File: src/rtl/lives_controller_if.sv
// Handshake bundle between the lives controller and its neighbours:
// collision/start/frame inputs in, lives and graphics enables out.
interface lives_controller_if #(
  parameter int MAX_LIVES = 2
);
  logic                 start;
  logic                 hit;
  logic                 frame_tick;
  logic [1:0]           lives;
  logic [MAX_LIVES-1:0] heart_en;
  logic                 player_en;
  logic                 game_over;
  logic                 invuln;

  modport master (
    output start, hit, frame_tick,
    input  lives, heart_en, player_en, game_over, invuln
  );

  modport slave (
    input  start, hit, frame_tick,
    output lives, heart_en, player_en, game_over, invuln
  );
endinterface

File: src/rtl/lives_controller.sv
// Player lives sequencer: start, hit edge detection, invulnerability
// window with heart blink, game over; all outputs registered.
module lives_controller #(
  parameter int MAX_LIVES     = 2,
  parameter int INVULN_FRAMES = 90,
  parameter int BLINK_FRAMES  = 8
) (
  input logic               clk,
  input logic               reset_n,
  lives_controller_if.slave bus
);
  localparam int IW = $clog2(INVULN_FRAMES + 1);
  localparam int BW = $clog2(BLINK_FRAMES + 1);

  localparam logic [1:0]    MAX_L  = 2'(MAX_LIVES);
  localparam logic [IW-1:0] INV_LD = IW'(INVULN_FRAMES);
  localparam logic [IW-1:0] INV_1  = IW'(1);
  localparam logic [BW-1:0] BLK_LS = BW'(BLINK_FRAMES - 1);

  typedef enum logic [1:0] {
    IDLE   = 2'd0,
    PLAY   = 2'd1,
    INVULN = 2'd2,
    OVER   = 2'd3
  } state_t;

  state_t               r_state;
  logic [1:0]           r_lives;
  logic [MAX_LIVES-1:0] r_heart_en;
  logic                 r_player_en;
  logic                 r_game_over;
  logic                 r_invuln;
  logic [IW-1:0]        r_inv_cnt;
  logic [BW-1:0]        r_blink_cnt;
  logic                 r_blink_ph;
  logic                 r_hit_q;

  state_t               w_state;
  logic [1:0]           w_lives;
  logic [MAX_LIVES-1:0] w_heart_en;
  logic [IW-1:0]        w_inv_cnt;
  logic [BW-1:0]        w_blink_cnt;
  logic                 w_blink_ph;
  logic                 w_hit_rise;
  logic                 w_dim;

  assign w_hit_rise = bus.hit & ~r_hit_q;

  always_comb begin
    w_state     = r_state;
    w_lives     = r_lives;
    w_inv_cnt   = r_inv_cnt;
    w_blink_cnt = r_blink_cnt;
    w_blink_ph  = r_blink_ph;
    // start outranks everything, including a coincident hit
    if (bus.start) begin
      w_state     = PLAY;
      w_lives     = MAX_L;
      w_inv_cnt   = '0;
      w_blink_cnt = '0;
      w_blink_ph  = 1'b0;
    end else begin
      case (r_state)
        IDLE: ;
        PLAY: begin
          if (w_hit_rise) begin
            if (r_lives > 2'd1) begin
              w_state     = INVULN;
              w_lives     = r_lives - 2'd1;
              w_inv_cnt   = INV_LD;
              w_blink_cnt = '0;
              w_blink_ph  = 1'b0;
            end else begin
              w_state = OVER;
              w_lives = 2'd0;
            end
          end
        end
        INVULN: begin
          if (bus.frame_tick) begin
            if (r_inv_cnt == INV_1) begin
              w_state     = PLAY;
              w_inv_cnt   = '0;
              w_blink_cnt = '0;
              w_blink_ph  = 1'b0;
            end else begin
              w_inv_cnt = r_inv_cnt - INV_1;
              if (r_blink_cnt == BLK_LS) begin
                w_blink_cnt = '0;
                w_blink_ph  = ~r_blink_ph;
              end else begin
                w_blink_cnt = r_blink_cnt + BW'(1);
              end
            end
          end
        end
        OVER: ;
        default: begin
          w_state = IDLE;
          w_lives = 2'd0;
        end
      endcase
    end
  end

  assign w_dim = (w_state == INVULN) & w_blink_ph;

  always_comb begin
    w_heart_en = '0;
    for (int i = 0; i < MAX_LIVES; i++) begin
      w_heart_en[i] = (i < int'(w_lives)) & ~w_dim;
    end
  end

  always_ff @(posedge clk or negedge reset_n) begin
    if (!reset_n) begin
      r_state     <= IDLE;
      r_lives     <= 2'd0;
      r_heart_en  <= '0;
      r_player_en <= 1'b0;
      r_game_over <= 1'b0;
      r_invuln    <= 1'b0;
      r_inv_cnt   <= '0;
      r_blink_cnt <= '0;
      r_blink_ph  <= 1'b0;
      r_hit_q     <= 1'b0;
    end else begin
      r_state     <= w_state;
      r_lives     <= w_lives;
      r_heart_en  <= w_heart_en;
      r_player_en <= (w_state == PLAY) | (w_state == INVULN);
      r_game_over <= (w_state == OVER);
      r_invuln    <= (w_state == INVULN);
      r_inv_cnt   <= w_inv_cnt;
      r_blink_cnt <= w_blink_cnt;
      r_blink_ph  <= w_blink_ph;
      r_hit_q     <= bus.hit;
    end
  end

  assign bus.lives     = r_lives;
  assign bus.heart_en  = r_heart_en;
  assign bus.player_en = r_player_en;
  assign bus.game_over = r_game_over;
  assign bus.invuln    = r_invuln;
endmodule
File: src/flat_wrapper.sv
// flat-port wrapper written by rule: the top's interface ports become plain ports
module lives_controller_flat 
#(
  parameter int MAX_LIVES     = 2,
  parameter int INVULN_FRAMES = 90,
  parameter int BLINK_FRAMES  = 8
)
  (clk, reset_n, bus_start, bus_hit, bus_frame_tick, bus_lives, bus_heart_en, bus_player_en, bus_game_over, bus_invuln);
  lives_controller_if #(.MAX_LIVES(MAX_LIVES)) bus_i ();
  input logic clk;
  input logic reset_n;
  input wire logic [$bits(bus_i.start)-1:0] bus_start;
  input wire logic [$bits(bus_i.hit)-1:0] bus_hit;
  input wire logic [$bits(bus_i.frame_tick)-1:0] bus_frame_tick;
  output wire logic [$bits(bus_i.lives)-1:0] bus_lives;
  output wire logic [$bits(bus_i.heart_en)-1:0] bus_heart_en;
  output wire logic [$bits(bus_i.player_en)-1:0] bus_player_en;
  output wire logic [$bits(bus_i.game_over)-1:0] bus_game_over;
  output wire logic [$bits(bus_i.invuln)-1:0] bus_invuln;
  assign bus_i.start = bus_start;
  assign bus_i.hit = bus_hit;
  assign bus_i.frame_tick = bus_frame_tick;
  assign bus_lives = bus_i.lives;
  assign bus_heart_en = bus_i.heart_en;
  assign bus_player_en = bus_i.player_en;
  assign bus_game_over = bus_i.game_over;
  assign bus_invuln = bus_i.invuln;
  lives_controller #(.MAX_LIVES(MAX_LIVES), .INVULN_FRAMES(INVULN_FRAMES), .BLINK_FRAMES(BLINK_FRAMES)) u_core (.clk(clk), .reset_n(reset_n), .bus(bus_i));
endmodule
File: config.mk
export PLATFORM = ihp-sg13g2
export DESIGN_NAME = lives_controller_flat
export DESIGN_NICKNAME = d
export VERILOG_FILES = /design/src/rtl/lives_controller_if.sv /design/src/rtl/lives_controller.sv /design/src/flat_wrapper.sv
export SDC_FILE = /design/constraint.sdc
export NUM_CORES = 1
export LEC_CHECK = 0
export BUFFER_PORTS_ARGS = -buffer_cell sg13g2_buf_2
export CAP_MARGIN = 40
export CORE_AREA = 20 20 83 86
export DETAILED_ROUTE_END_ITERATION = 8
export DIE_AREA = 0 0 103 106
export HOLD_SLACK_MARGIN = 0.1
export PLACE_DENSITY_LB_ADDON = 0.3
export SLEW_MARGIN = 0
export SYNTH_ARGS = -nofsm -noshare
export SYNTH_HDL_FRONTEND = slang
export SYNTH_SLANG_ARGS = --single-unit
File: constraint.sdc
create_clock -name clk -period 1.05 [get_ports clk]
set_input_delay 0.0525 -clock clk [delete_from_list [all_inputs] [get_ports clk]]
set_output_delay 0.0525 -clock clk [all_outputs]
set_load 0.005 [all_outputs]
== Word level (Yosys, flattened, before mapping) ==
Cells that the tools add are included.
Operators by class
  $add $sub $neg: 3
  $lt $le $gt $ge: 3
  equality and inequality tests: 10
  multiplexer cells: 30
  bitwise logic cells: 8
  reduce and logical (&&, ||, !) cells: 2
Operators with widths (count)
  $mux 7: 5
  $mux 4: 6
  $mux 2: 8
  $pmux 7 s2: 1
  $pmux 4 s2: 1
  $eq 7x1->1 const B: 1
  $mux 1: 7
  $sub 7x1->7 const B: 1
  $eq 2x2->1 const B: 3
  $ne 3x2->1 const B: 2
  $add 4x1->4 const B: 1
  $and 1x1->1: 4
  $eq 2x1->1 const B: 2
  $eq 4x3->1 const B: 1
  $lt 1x2->1 const A: 2
  $pmux 2 s2: 1
  $reduce_and 4->1: 1
  $ne 3x3->1 const B: 1
  $not 1->1: 3
  $reduce_bool 3->1: 1
  $gt 2x1->1 const B: 1
  $pmux 1 s2: 1
  $sub 2x1->2 const B: 1
  $or 1x1->1: 1
Storage, ports and cells
  bits in registers: 22

== Longest topological paths before layout ==
Gate-level depths: netlist of the first run.
  depth after elaboration: 9
  gate-level depth with buffers: 6
  gate-level depth less buffers: 5

== Worst setup path before layout of the first run ==
Ideal clock, no wire load.
  path kind: register -> register
  start point: register u_core.r_inv_cnt[3]
  end point: register u_core.r_player_en, in the netlist u_core.bus.player_en
  library setup time: 119 ps
  arrival time: 851 ps
  required time: 931 ps
  setup slack: 80 ps
  cell stages (with the launch flop): 7
  path buffers: 1
  period minus slack after synthesis: 970 ps
  path through: dfrbpq_1 > nor3_2 > nand4_1 > buf_4 > o21ai_1 > a21oi_2 > a21o_1
On the way
  longest elaborated chain between the ends: 7
  elaborated cells between the ends (all ways): 8
  those cells by class: eq/ne (3); mux (4); bitwise (1)
Ends and longest elaborated chain
  start: declaration: RTL line lives_controller.sv:33  | logic [IW-1:0] r_inv_cnt;
  start signal: assignment: RTL line lives_controller.sv:134  | r_inv_cnt <= w_inv_cnt;
  $eq 7x1->1 *: RTL line lives_controller.sv:81  | if (r_inv_cnt == INV_1) begin
  $mux 2 *: RTL line lives_controller.sv:81
  $mux 2 *: RTL line lives_controller.sv:80  | if (bus.frame_tick) begin
  $pmux 2 s2 *: RTL line lives_controller.sv:63  | case (r_state)
  $mux 2 *: RTL line lives_controller.sv:56  | if (bus.start) begin
  $eq 2x1->1 or $eq 2x2->1 (tied branches): RTL line lives_controller.sv:131  | r_player_en <= (w_state == PLAY) | (w_state == INVULN);
  $or 1x1->1 *: RTL line lives_controller.sv:131
  end signal: assignment: RTL line lives_controller.sv:131
  end: declaration: RTL line lives_controller.sv:30  | logic r_player_en;
Every way passes the cells marked *; elsewhere a longest branch is shown, timed or not.
A chain may end at the register's enable or synchronous reset.

== Worst setup path after layout of the first run ==
  start point: register u_core.r_inv_cnt[5]
  end point: register u_core.r_heart_en[1], in the netlist u_core.bus.heart_en[1]
On the way
  longest elaborated chain between the ends: 9
  elaborated cells between the ends (all ways): 13
  those cells by class: eq/ne (2); mux (8); bitwise (3)
Ends and longest elaborated chain
  $eq 7x1->1 *: RTL line lives_controller.sv:81
  $mux 2: RTL line lives_controller.sv:81
  $mux 2: RTL line lives_controller.sv:80
  $pmux 2 s2: RTL line lives_controller.sv:63
  $mux 2: RTL line lives_controller.sv:56
  $eq 2x2->1: RTL line lives_controller.sv:106  | assign w_dim = (w_state == INVULN) & w_blink_ph;
  $and 1x1->1 *: RTL line lives_controller.sv:106
  $not 1->1 *: RTL line lives_controller.sv:111  | w_heart_en[i] = (i < int'(w_lives)) & ~w_dim;
  $and 1x1->1 *: RTL line lives_controller.sv:111
  net u_core.w_heart_en[1]: RTL line lives_controller.sv:40  | logic [MAX_LIVES-1:0] w_heart_en;
  end signal: assignment: RTL line lives_controller.sv:130  | r_heart_en <= w_heart_en;
  end: declaration: RTL line lives_controller.sv:29  | logic [MAX_LIVES-1:0] r_heart_en;
Mark *: on every way through the listed nets, which the timed path passes. The rest lies on a longest branch.

==> results of run 1 <==
[worst register-to-register path, delay by kind of cell (launching register included)]
family / cells / stage delay (ns)
AOI/OAI and AO/OA: 3 / 0.38
DFF: 1 / 0.21
and+or+nand+nor: 2 / 0.31
[area by class of cell]
class	count	share of cell area
inverter	5	0.0116
multi-input combinational	87	0.360
timing repair buffer	38	0.142
sequential	22	0.463
clock buffer	5	0.0193
clock inverter	2	0.00463
[worst paths after layout]
kind                                             from                      to  slack (ns)  cells past startpoint
worst min register to register  u_core.r_blink_cnt[3]   u_core.r_blink_cnt[3]        0.30                      2
worst max register to register    u_core.r_inv_cnt[5]  u_core.bus.heart_en[1]        0.04                      5
worst max-delay path              u_core.r_inv_cnt[5]  u_core.bus.heart_en[1]        0.04                      5
max in group asynchronous                     reset_n     u_core.bus.lives[1]        0.32                      3
min in group asynchronous                     reset_n       u_core.bus.invuln        0.44                      2
worst min-delay path                   bus_frame_tick   u_core.r_blink_cnt[0]        0.16                      4
[state kept, by name, indices dropped and copies added (netlist names)]
register	cells
u_core.bus.invuln	1
u_core.r_state	2
u_core.bus.lives	2
u_core.r_blink_cnt	4
u_core.r_blink_ph	1
u_core.bus.player_en	1
u_core.bus.heart_en	2
u_core.r_hit_q	1
u_core.r_inv_cnt	7
u_core.bus.game_over	1
[layer usage]
metal / vias to the layer above / track usage / share of wire
Metal2: 439 / 0.142 / 0.54
Metal4: 7 / 0 / 0.041
Metal5: - / 0 / 0.0068
Metal1: 514 / - / -
Metal3: 47 / 0.0671 / 0.41
[stage by stage]
step	total power, mW	cells	cell area [um2]
floorplan	1.27	120	2020
global placement	1.33	143	2180
detailed placement	1.34	143	2180
CTS	1.61	154	2290
global route	1.67	159	2350
finish	1.61	159	2350
[logic make-up after synthesis]
family / count (synthesis)
AOI/OAI and AO/OA: 37
and+or+nand+nor: 49
buffers and inverters: 11
muxes: 1
DFF: 22
[power groups by stage]
stage,combinational [mW],sequential (mW),clock [mW]
after global routing,0.176,1.18,0.318
after detailed placement,0.142,1.19,0
after CTS,0.150,1.17,0.289
final,0.159,1.17,0.279
after floorplan,0.0790,1.19,0
after global placement,0.139,1.19,0
[layout by cell type, fill, tap and decap left out, drive strengths merged]
cell type,n
a21o,5
a21oi,18
a221oi,1
a22oi,1
and2,1
and3,2
and4,1
buf,40
dfrbpq,22
dlygate4sd3,3
inv,7
mux2,1
nand2,5
nand2b,6
nand3,7
nand3b,1
nand4,1
nor2,11
nor2b,5
nor3,7
o21ai,12
or3,1
or4,1
[what timing repair did]
item | in CTS | in global routing
endpoints found under the setup margin | 1 | 15
hold endpoints to repair | 7 | 0
setup buffers | 1 | 5
resized for setup | 0 | 8
pin swaps | 1 | 11
hold buffers | 3 | 0
==> flow_summary.json, run 1 <==
{
  "initial_core_util": 0.537,
  "fp.dieArea_um2": 10900,
  "cts_sinks": 22,
  "p_leak_nw": 97.8,
  "drive_above_1_share": 0.189,
  "synthMuxAreaShare": 0.00896,
  "drc": 0,
  "synth_comb_area_leader": "simple AND/OR/NAND/NOR gates",
  "synthCells": 120,
  "period_share": 0.962,
  "wl_mm": 3.55,
  "fillCellCount": 204,
  "slew_violations": 0,
  "synthToLayoutAreaGrowth_pct": 16.1,
  "arrival_ns": 1.10,
  "detail_route.wl_per_cell_um": 22.3,
  "synth-seq-area-share": 0.532,
  "p_switching_mw": 0.281,
  "setup_violations": 0,
  "tightest_slew_ns": 0.227,
  "grt_pass1_vias": 909,
  "ctsLongestPathBuffers": 2,
  "synth_area_leaders": "dfrbpq_1 53%, a21oi_1 7.6%, o21ai_1 5.4%",
  "avgViaCountPerCell": 6.33,
  "dr.pass1.iters": 4,
  "p_comb_frac": 0.098,
  "overflow": 0,
  "layout.nets": 164,
  "rows": 16,
  "gp_congestion": 0.467,
  "maxCapViolations": 0,
  "nWellTaps": 0,
  "final.min_clock_period_ns": 1.01,
  "dp_hpwl_mm": 2.63,
  "worst_slack_ns": 0.0400,
  "irDropWorstVdd_uv": 5450,
  "hold_class": "primary input to register",
  "swShare": 0.174,
  "h-tree-depth": 2,
  "detail-route-antenna-nets": 0,
  "io_pins": 12,
  "pwr-share-seq": 0.729,
  "insertedDiodeCount": 0,
  "cts_tree": "built",
  "routed-wl-metal3_mm": 1.45,
  "path_clk_slew_ns": 0.07,
  "synth_warnings": 1,
  "core-area_um2": 3770,
  "vias": 1007,
  "synthXorXnorAreaFrac": 0,
  "antenna_found_initial": 0,
  "cp.buffers_inverters": 0,
  "postLayoutCoreUtil": 0.623,
  "hold_violations": 0,
  "power_density_nw_per_um2": 686,
  "synth_top_cells_by_count": "22 x dfrbpq_1, 17 x a21oi_1, 12 x o21ai_1",
  "finalClockSkew_ns": 0.0104,
  "cp.required_ns": 1.14,
  "first_iter_violations": 51,
  "cts_buffers": 5,
  "wl_metal4_um": 147,
  "slowest_stage": "dfrbpq_2",
  "multi_input_area_um2": 846,
  "cpLargestDelayFamily": "compound AO/OA/AOI/OAI gates",
  "wl_metal2_mm": 1.93,
  "drv_fanout": 0,
  "synth_fp_nets": 125,
  "clockRootBuffer": "buf_2",
  "die_w_um": 103,
  "synth_compound_area_frac": 0.181,
  "rsz0062_at_grt": "yes",
  "synth_top_flop_cell": "dfrbpq_1",
  "status": "finished, final reports clean",
  "die_y_um": 106,
  "clock.fmax_mhz": 990,
  "yosysMostFrequentCell": "dfrbpq_1",
  "tns_ns": 0,
  "holdWs_ns": 0.156,
  "pwr-share-clk": 0.173,
  "yosysTopAreaCell": "dfrbpq_1",
  "syn_area_um2": 2020,
  "critical_path_class": "register to register",
  "ys_seq_elements": 22,
  "path_cells": "nor3_2 -> and4_1 -> a21oi_1 -> o21ai_1 -> a21o_1",
  "p_int_mw": 1.33,
  "start_kind": "register",
  "synthSimpleGateAreaFrac": 0.226,
  "grt_first_pass_wirelength_mm": 5.69,
  "post-synth-top-area-fraction": 0.532,
  "ys_types": 29,
  "dp_slack_ns": 0.0300,
  "endpoint_kind": "register",
  "syn_avg_cell_area_um2": 16.9,
  "regArea_um2": 1090,
  "max_stage_delay_ns": 0.21,
  "cp_max_fo": 3,
  "grt_max_degree": 9,
  "worst_skew_pair.late_latency_ns": 0.21,
  "track_usage": 0.0493,
  "maxSlewHeadroom": 0.910,
  "port_buffers": 11
}
Power figures use the tool's default switching activity.
==> run 2, diff against run 1 <==
- CTS_CLUSTER_DIAMETER: default -> 200
- RECOVER_POWER: default -> 50
==> flow_summary.json, run 2 (synthesis gave the netlist of run 1 again) <==
{
  "final_cell_mix": "30 x buf_1, 17 x a21oi_1, 16 x dfrbpq_1",
  "gp_congestion": 0.467,
  "dr.pass1.iters": 4,
  "final.min_clock_period_ns": 1.01,
  "die_y_um": 106,
  "clockRootBuffer": "buf_2",
  "endpoint_kind": "register",
  "die_w_um": 103,
  "final_common_cell": "buf_1",
  "antenna_found_initial": 0,
  "hold_class": "primary input to register",
  "power_density_nw_per_um2": 687,
  "hold_violations": 0,
  "avgViaCountPerCell": 6.36,
  "port_buffers": 11,
  "vias": 1011,
  "critical_path_class": "register to register",
  "initial_core_util": 0.537,
  "cp_max_fo": 3,
  "cts_tree": "built",
  "tightest_slew_ns": 0.227,
  "track_usage": 0.0493,
  "insertedDiodeCount": 0,
  "top_register": "u_core.r_inv_cnt",
  "cp.buffers_inverters": 0,
  "h-tree-depth": 2,
  "overflow": 0,
  "grt_max_degree": 9,
  "status": "finished, final reports clean",
  "start_kind": "register",
  "busiest_layer": "Metal2",
  "core-area_um2": 3770,
  "maxCapViolations": 0,
  "largest_reg_flops": 7,
  "rows": 16,
  "dp_hpwl_mm": 2.63,
  "drive_above_1_share": 0.132,
  "irDropWorstVdd_uv": 5450,
  "reg_top3": "u_core.r_inv_cnt x7, u_core.r_blink_cnt x4",
  "detail_route.wl_per_cell_um": 22.2,
  "setup_violations": 0,
  "worst_skew_pair.late_latency_ns": 0.21,
  "cts_sinks": 22,
  "maxSlewHeadroom": 0.910,
  "path_clk_slew_ns": 0.07,
  "period_share": 0.962,
  "layout.nets": 164,
  "synthToLayoutAreaGrowth_pct": 15.3,
  "rrSetupSlack_ns": 0.04,
  "max_stage_delay_ns": 0.21,
  "grt_pass1_vias": 909,
  "nWellTaps": 0,
  "finalClockSkew_ns": 0.0109,
  "layout.cells.non_filler": 159,
  "ctsLongestPathBuffers": 2,
  "grt_util_metal2": 0.142,
  "postLayoutCoreUtil": 0.619,
  "path_cells": "nor3_2 -> and4_1 -> a21oi_1 -> o21ai_1 -> a21o_1",
  "arrival_ns": 1.10,
  "holdWs_ns": 0.162,
  "first_iter_violations": 51,
  "io_pins": 12,
  "p_leak_nw": 97.9,
  "rsz0062_at_grt": "yes",
  "cts_buffers": 5,
  "grt_util_metal4": 0,
  "slew_violations": 0,
  "drv_fanout": 0,
  "grt_first_pass_wirelength_mm": 5.69,
  "wl_mm": 3.53,
  "clock.fmax_mhz": 990,
  "slowest_stage": "dfrbpq_2",
  "grt_util_metal3": 0.0671,
  "detail-route-antenna-nets": 0,
  "fp.dieArea_um2": 10900,
  "cpLargestDelayFamily": "compound AO/OA/AOI/OAI gates",
  "cp.required_ns": 1.13,
  "placed_cells": 143,
  "drc": 0
}
[run 2: cell type report]
| cell class | count | area [um2] |
|---|---|---|
| clock buffers | 5 | 45.4 |
| clock inverters | 2 | 10.9 |
| fillers | 209 | 1440 |
| inverters | 5 | 27.2 |
| multi-input cells | 87 | 846 |
| flip-flops and latches | 22 | 1090 |
| repair buffers | 38 | 318 |
[run 2: per-layer routing]
| layer | vias to the layer above | wire, um |
|---|---|---|
| Metal5 | - | 24 |
| Metal4 | 7 | 168 |
| Metal3 | 49 | 1470 |
| Metal2 | 441 | 1870 |
| Metal1 | 514 | - |
[run 2: metrics by stage]
| stage | setup TNS [ns] | cell area [um2] | power, mW | worst slack (ns) |
|---|---|---|---|---|
| 6_report | 0 | 2340 | 1.60 | 0.0395 |
| 5_1_grt | -0.379 | 2340 | 1.66 | -0.0568 |
| 4_1_cts | 0 | 2290 | 1.61 | 0.00322 |
| 3_5_place_dp | 0 | 2180 | 1.34 | 0.0300 |
| 3_3_place_gp | 0 | 2180 | 1.33 | 0.0531 |
| 2_1_floorplan | 0 | 2020 | 1.27 | 0.0802 |
[run 2: path summary, 6_finish.rpt]
kind | depth (start not counted) | endpoint | from
worst max register to register | 5 | u_core.bus.heart_en[0] | u_core.r_inv_cnt[5]
worst min-delay path | 4 | u_core.r_blink_cnt[0] | bus_frame_tick
min in group asynchronous | 2 | u_core.bus.player_en | reset_n
worst min register to register | 2 | u_core.r_blink_cnt[3] | u_core.r_blink_cnt[3]
max in group asynchronous | 3 | u_core.bus.heart_en[1] | reset_n
worst max-delay path | 5 | u_core.bus.heart_en[0] | u_core.r_inv_cnt[5]
[run 2: report_power, final]
part / switching [mW] / internal, mW
Combinational: 0.0867 / 0.0666
Clock: 0.175 / 0.101
Sequential: 0.0153 / 1.16
[run 2: worst register-to-register path, delay by kind of cell, from the launching register on]
family,cells,stage delay (ns)
compound gates,3,0.38
simple gates,2,0.31
flops,1,0.21
[run 2: timing repair]
| action | CTS | global route |
|---|---|---|
| resized for setup | 0 | 8 |
| setup buffers | 1 | 5 |
| endpoints found under the hold margin | 7 | 0 |
| setup endpoints to repair | 1 | 15 |
| pin swaps | 1 | 11 |
| hold buffers | 3 | 0 |
==> run 3, diff against run 2 <==
- CORE_AREA: 20 20 83 86 -> default
- CORE_MARGIN: default -> 20
- CORE_UTILIZATION: default -> 50
- DIE_AREA: 0 0 103 106 -> default
- HOLD_SLACK_MARGIN: 0.1 -> 0.12
==> flow_summary.json, run 3 (synthesis gave the netlist of run 1 again) <==
{
  "h-tree-depth": 2,
  "cp_max_fo": 5,
  "rrSetupSlack_ns": -0.03,
  "gp_congestion": 0.480,
  "nWellTaps": 0,
  "crit_start": "u_core.r_inv_cnt[4]",
  "hp-start": "bus_frame_tick",
  "rsz0062_at_grt": "yes",
  "maxSlewHeadroom": 0.915,
  "grt_first_pass_wirelength_mm": 5.77,
  "wl_metal2_mm": 1.98,
  "post_dp_cell_area_um2": 2200,
  "die_w_um": 104,
  "final_cell_mix": "33 x buf_1, 19 x dfrbpq_1, 17 x a21oi_1",
  "status": "finished with violations",
  "wl_mm": 3.62,
  "synthToLayoutAreaGrowth_pct": 16.4,
  "wl_metal4_um": 121,
  "power_density_nw_per_um2": 682,
  "dr.pass1.iters": 4,
  "maxCapViolations": 0,
  "dp_hpwl_mm": 2.71,
  "worstReg2RegStart": "u_core.r_inv_cnt[4]",
  "design_area_um2": 2360,
  "cp.required_ns": 1.13,
  "clock.fmax_mhz": 923,
  "setup_violations": 3,
  "final_common_cell": "buf_1",
  "avgViaCountPerCell": 6.18,
  "fillCellCount": 198,
  "grt_max_degree": 9,
  "die_y_um": 104,
  "overflow": 0,
  "drv_fanout": 0,
  "clockRootBuffer": "buf_2",
  "path_clk_slew_ns": 0.07,
  "total_power_mw": 1.61,
  "track_usage": 0.0482,
  "largest_reg_flops": 7,
  "initial_core_util": 0.528,
  "layout.nets": 168,
  "fp.dieArea_um2": 10700,
  "cts_buffers": 5,
  "detail-route-antenna-nets": 0,
  "worst_skew_pair.late_latency_ns": 0.19,
  "hold_class": "primary input to register",
  "irDropWorstVdd_uv": 2250,
  "vias": 1008,
  "detail_route.wl_per_cell_um": 22.2,
  "violations": "negative setup slack",
  "ctsLongestPathBuffers": 2,
  "period_share": 1.03,
  "arrival_ns": 1.16,
  "finalClockSkew_ns": 0.0124,
  "first_iter_violations": 115,
  "routed-wl-metal3_mm": 1.52,
  "endpoint_kind": "register",
  "grt_pass1_vias": 969,
  "start_kind": "register",
  "p_leak_nw": 104,
  "io_pins": 12,
  "tns_ns": -0.0398,
  "cts_tree": "built",
  "tightest_slew_ns": 0.214,
  "dp_slack_ns": -0.00499,
  "drive_above_1_share": 0.123,
  "cts_sinks": 22,
  "top_layer": "Metal4",
  "top_register": "u_core.r_inv_cnt",
  "slew_violations": 0,
  "port_buffers": 11,
  "reg_top3": "u_core.r_inv_cnt x7, u_core.r_blink_cnt x4",
  "drc": 0,
  "antenna_found_initial": 0,
  "core-area_um2": 3830,
  "hold_violations": 0,
  "rows": 16,
  "worst_slack_ns": -0.0333,
  "final.min_clock_period_ns": 1.08,
  "critical_path_class": "register to register",
  "insertedDiodeCount": 0
}
[run 3: cell types whose count changed in the layout (fill, tap and decap cells not counted)]
cell      delta
buf_4        -1
and2_1       -1
buf_2        +2
buf_1        +3
dfrbpq_1     +3
dfrbpq_2     -3
and2_2       +1
[run 3: cell type report]
cell class / count / area [um2] / share of cell area
sequential: 22 / 1080 / 0.460
multi-input combinational: 87 / 847 / 0.360
timing repair buffer: 42 / 343 / 0.145
clock buffer: 5 / 45.4 / 0.0192
inverter: 5 / 27.2 / 0.0115
clock inverter: 2 / 10.9 / 0.00462
[run 3: power breakdown]
group / switching [mW] / internal (mW)
clock: 0.173 / 0.101
sequential: 0.0153 / 1.16
combinational: 0.0903 / 0.0698
[run 3: layer usage]
| metal | global-route usage | up-vias |
|---|---|---|
| Metal5 | 0 | - |
| Metal4 | 0.00137 | 0 |
| Metal3 | 0.0686 | 29 |
| Metal2 | 0.132 | 454 |
| Metal1 | - | 525 |
[run 3: timing repair]
action,CTS,global route
pin swaps,2,11
gates resized for setup,0,6
endpoints found under the hold margin,9,0
setup endpoints to repair,2,12
setup buffers,3,5
gates cloned,0,0
hold buffers,3,0
[run 3: final timing paths]
check	end	cells after the start
max in group asynchronous	u_core.r_hit_q	3
setup / recovery	u_core.bus.player_en	6
hold reg to reg	u_core.r_blink_cnt[3]	2
min in group asynchronous	u_core.r_blink_cnt[0]	2
setup reg to reg	u_core.bus.player_en	6
hold / removal	u_core.r_blink_cnt[0]	4
[run 3: worst max-delay path, stage by stage, from the launching register on]
cell      delay, ns
dfrbpq_2       0.21
nor3_2         0.14
nand4_1        0.16
buf_2          0.13
o21ai_1        0.13
a21oi_2        0.08
a21o_1         0.11
[run 3: metrics by stage]
step / instances / hold WS (ns) / utilization
floorplan: 120 / 0.0847 / -
global placement: 145 / 0.149 / 0.573
detailed placement: 145 / 0.154 / 0.573
CTS: 158 / 0.163 / 0.606
global route: 163 / 0.187 / 0.615
finish: 163 / 0.178 / 0.615
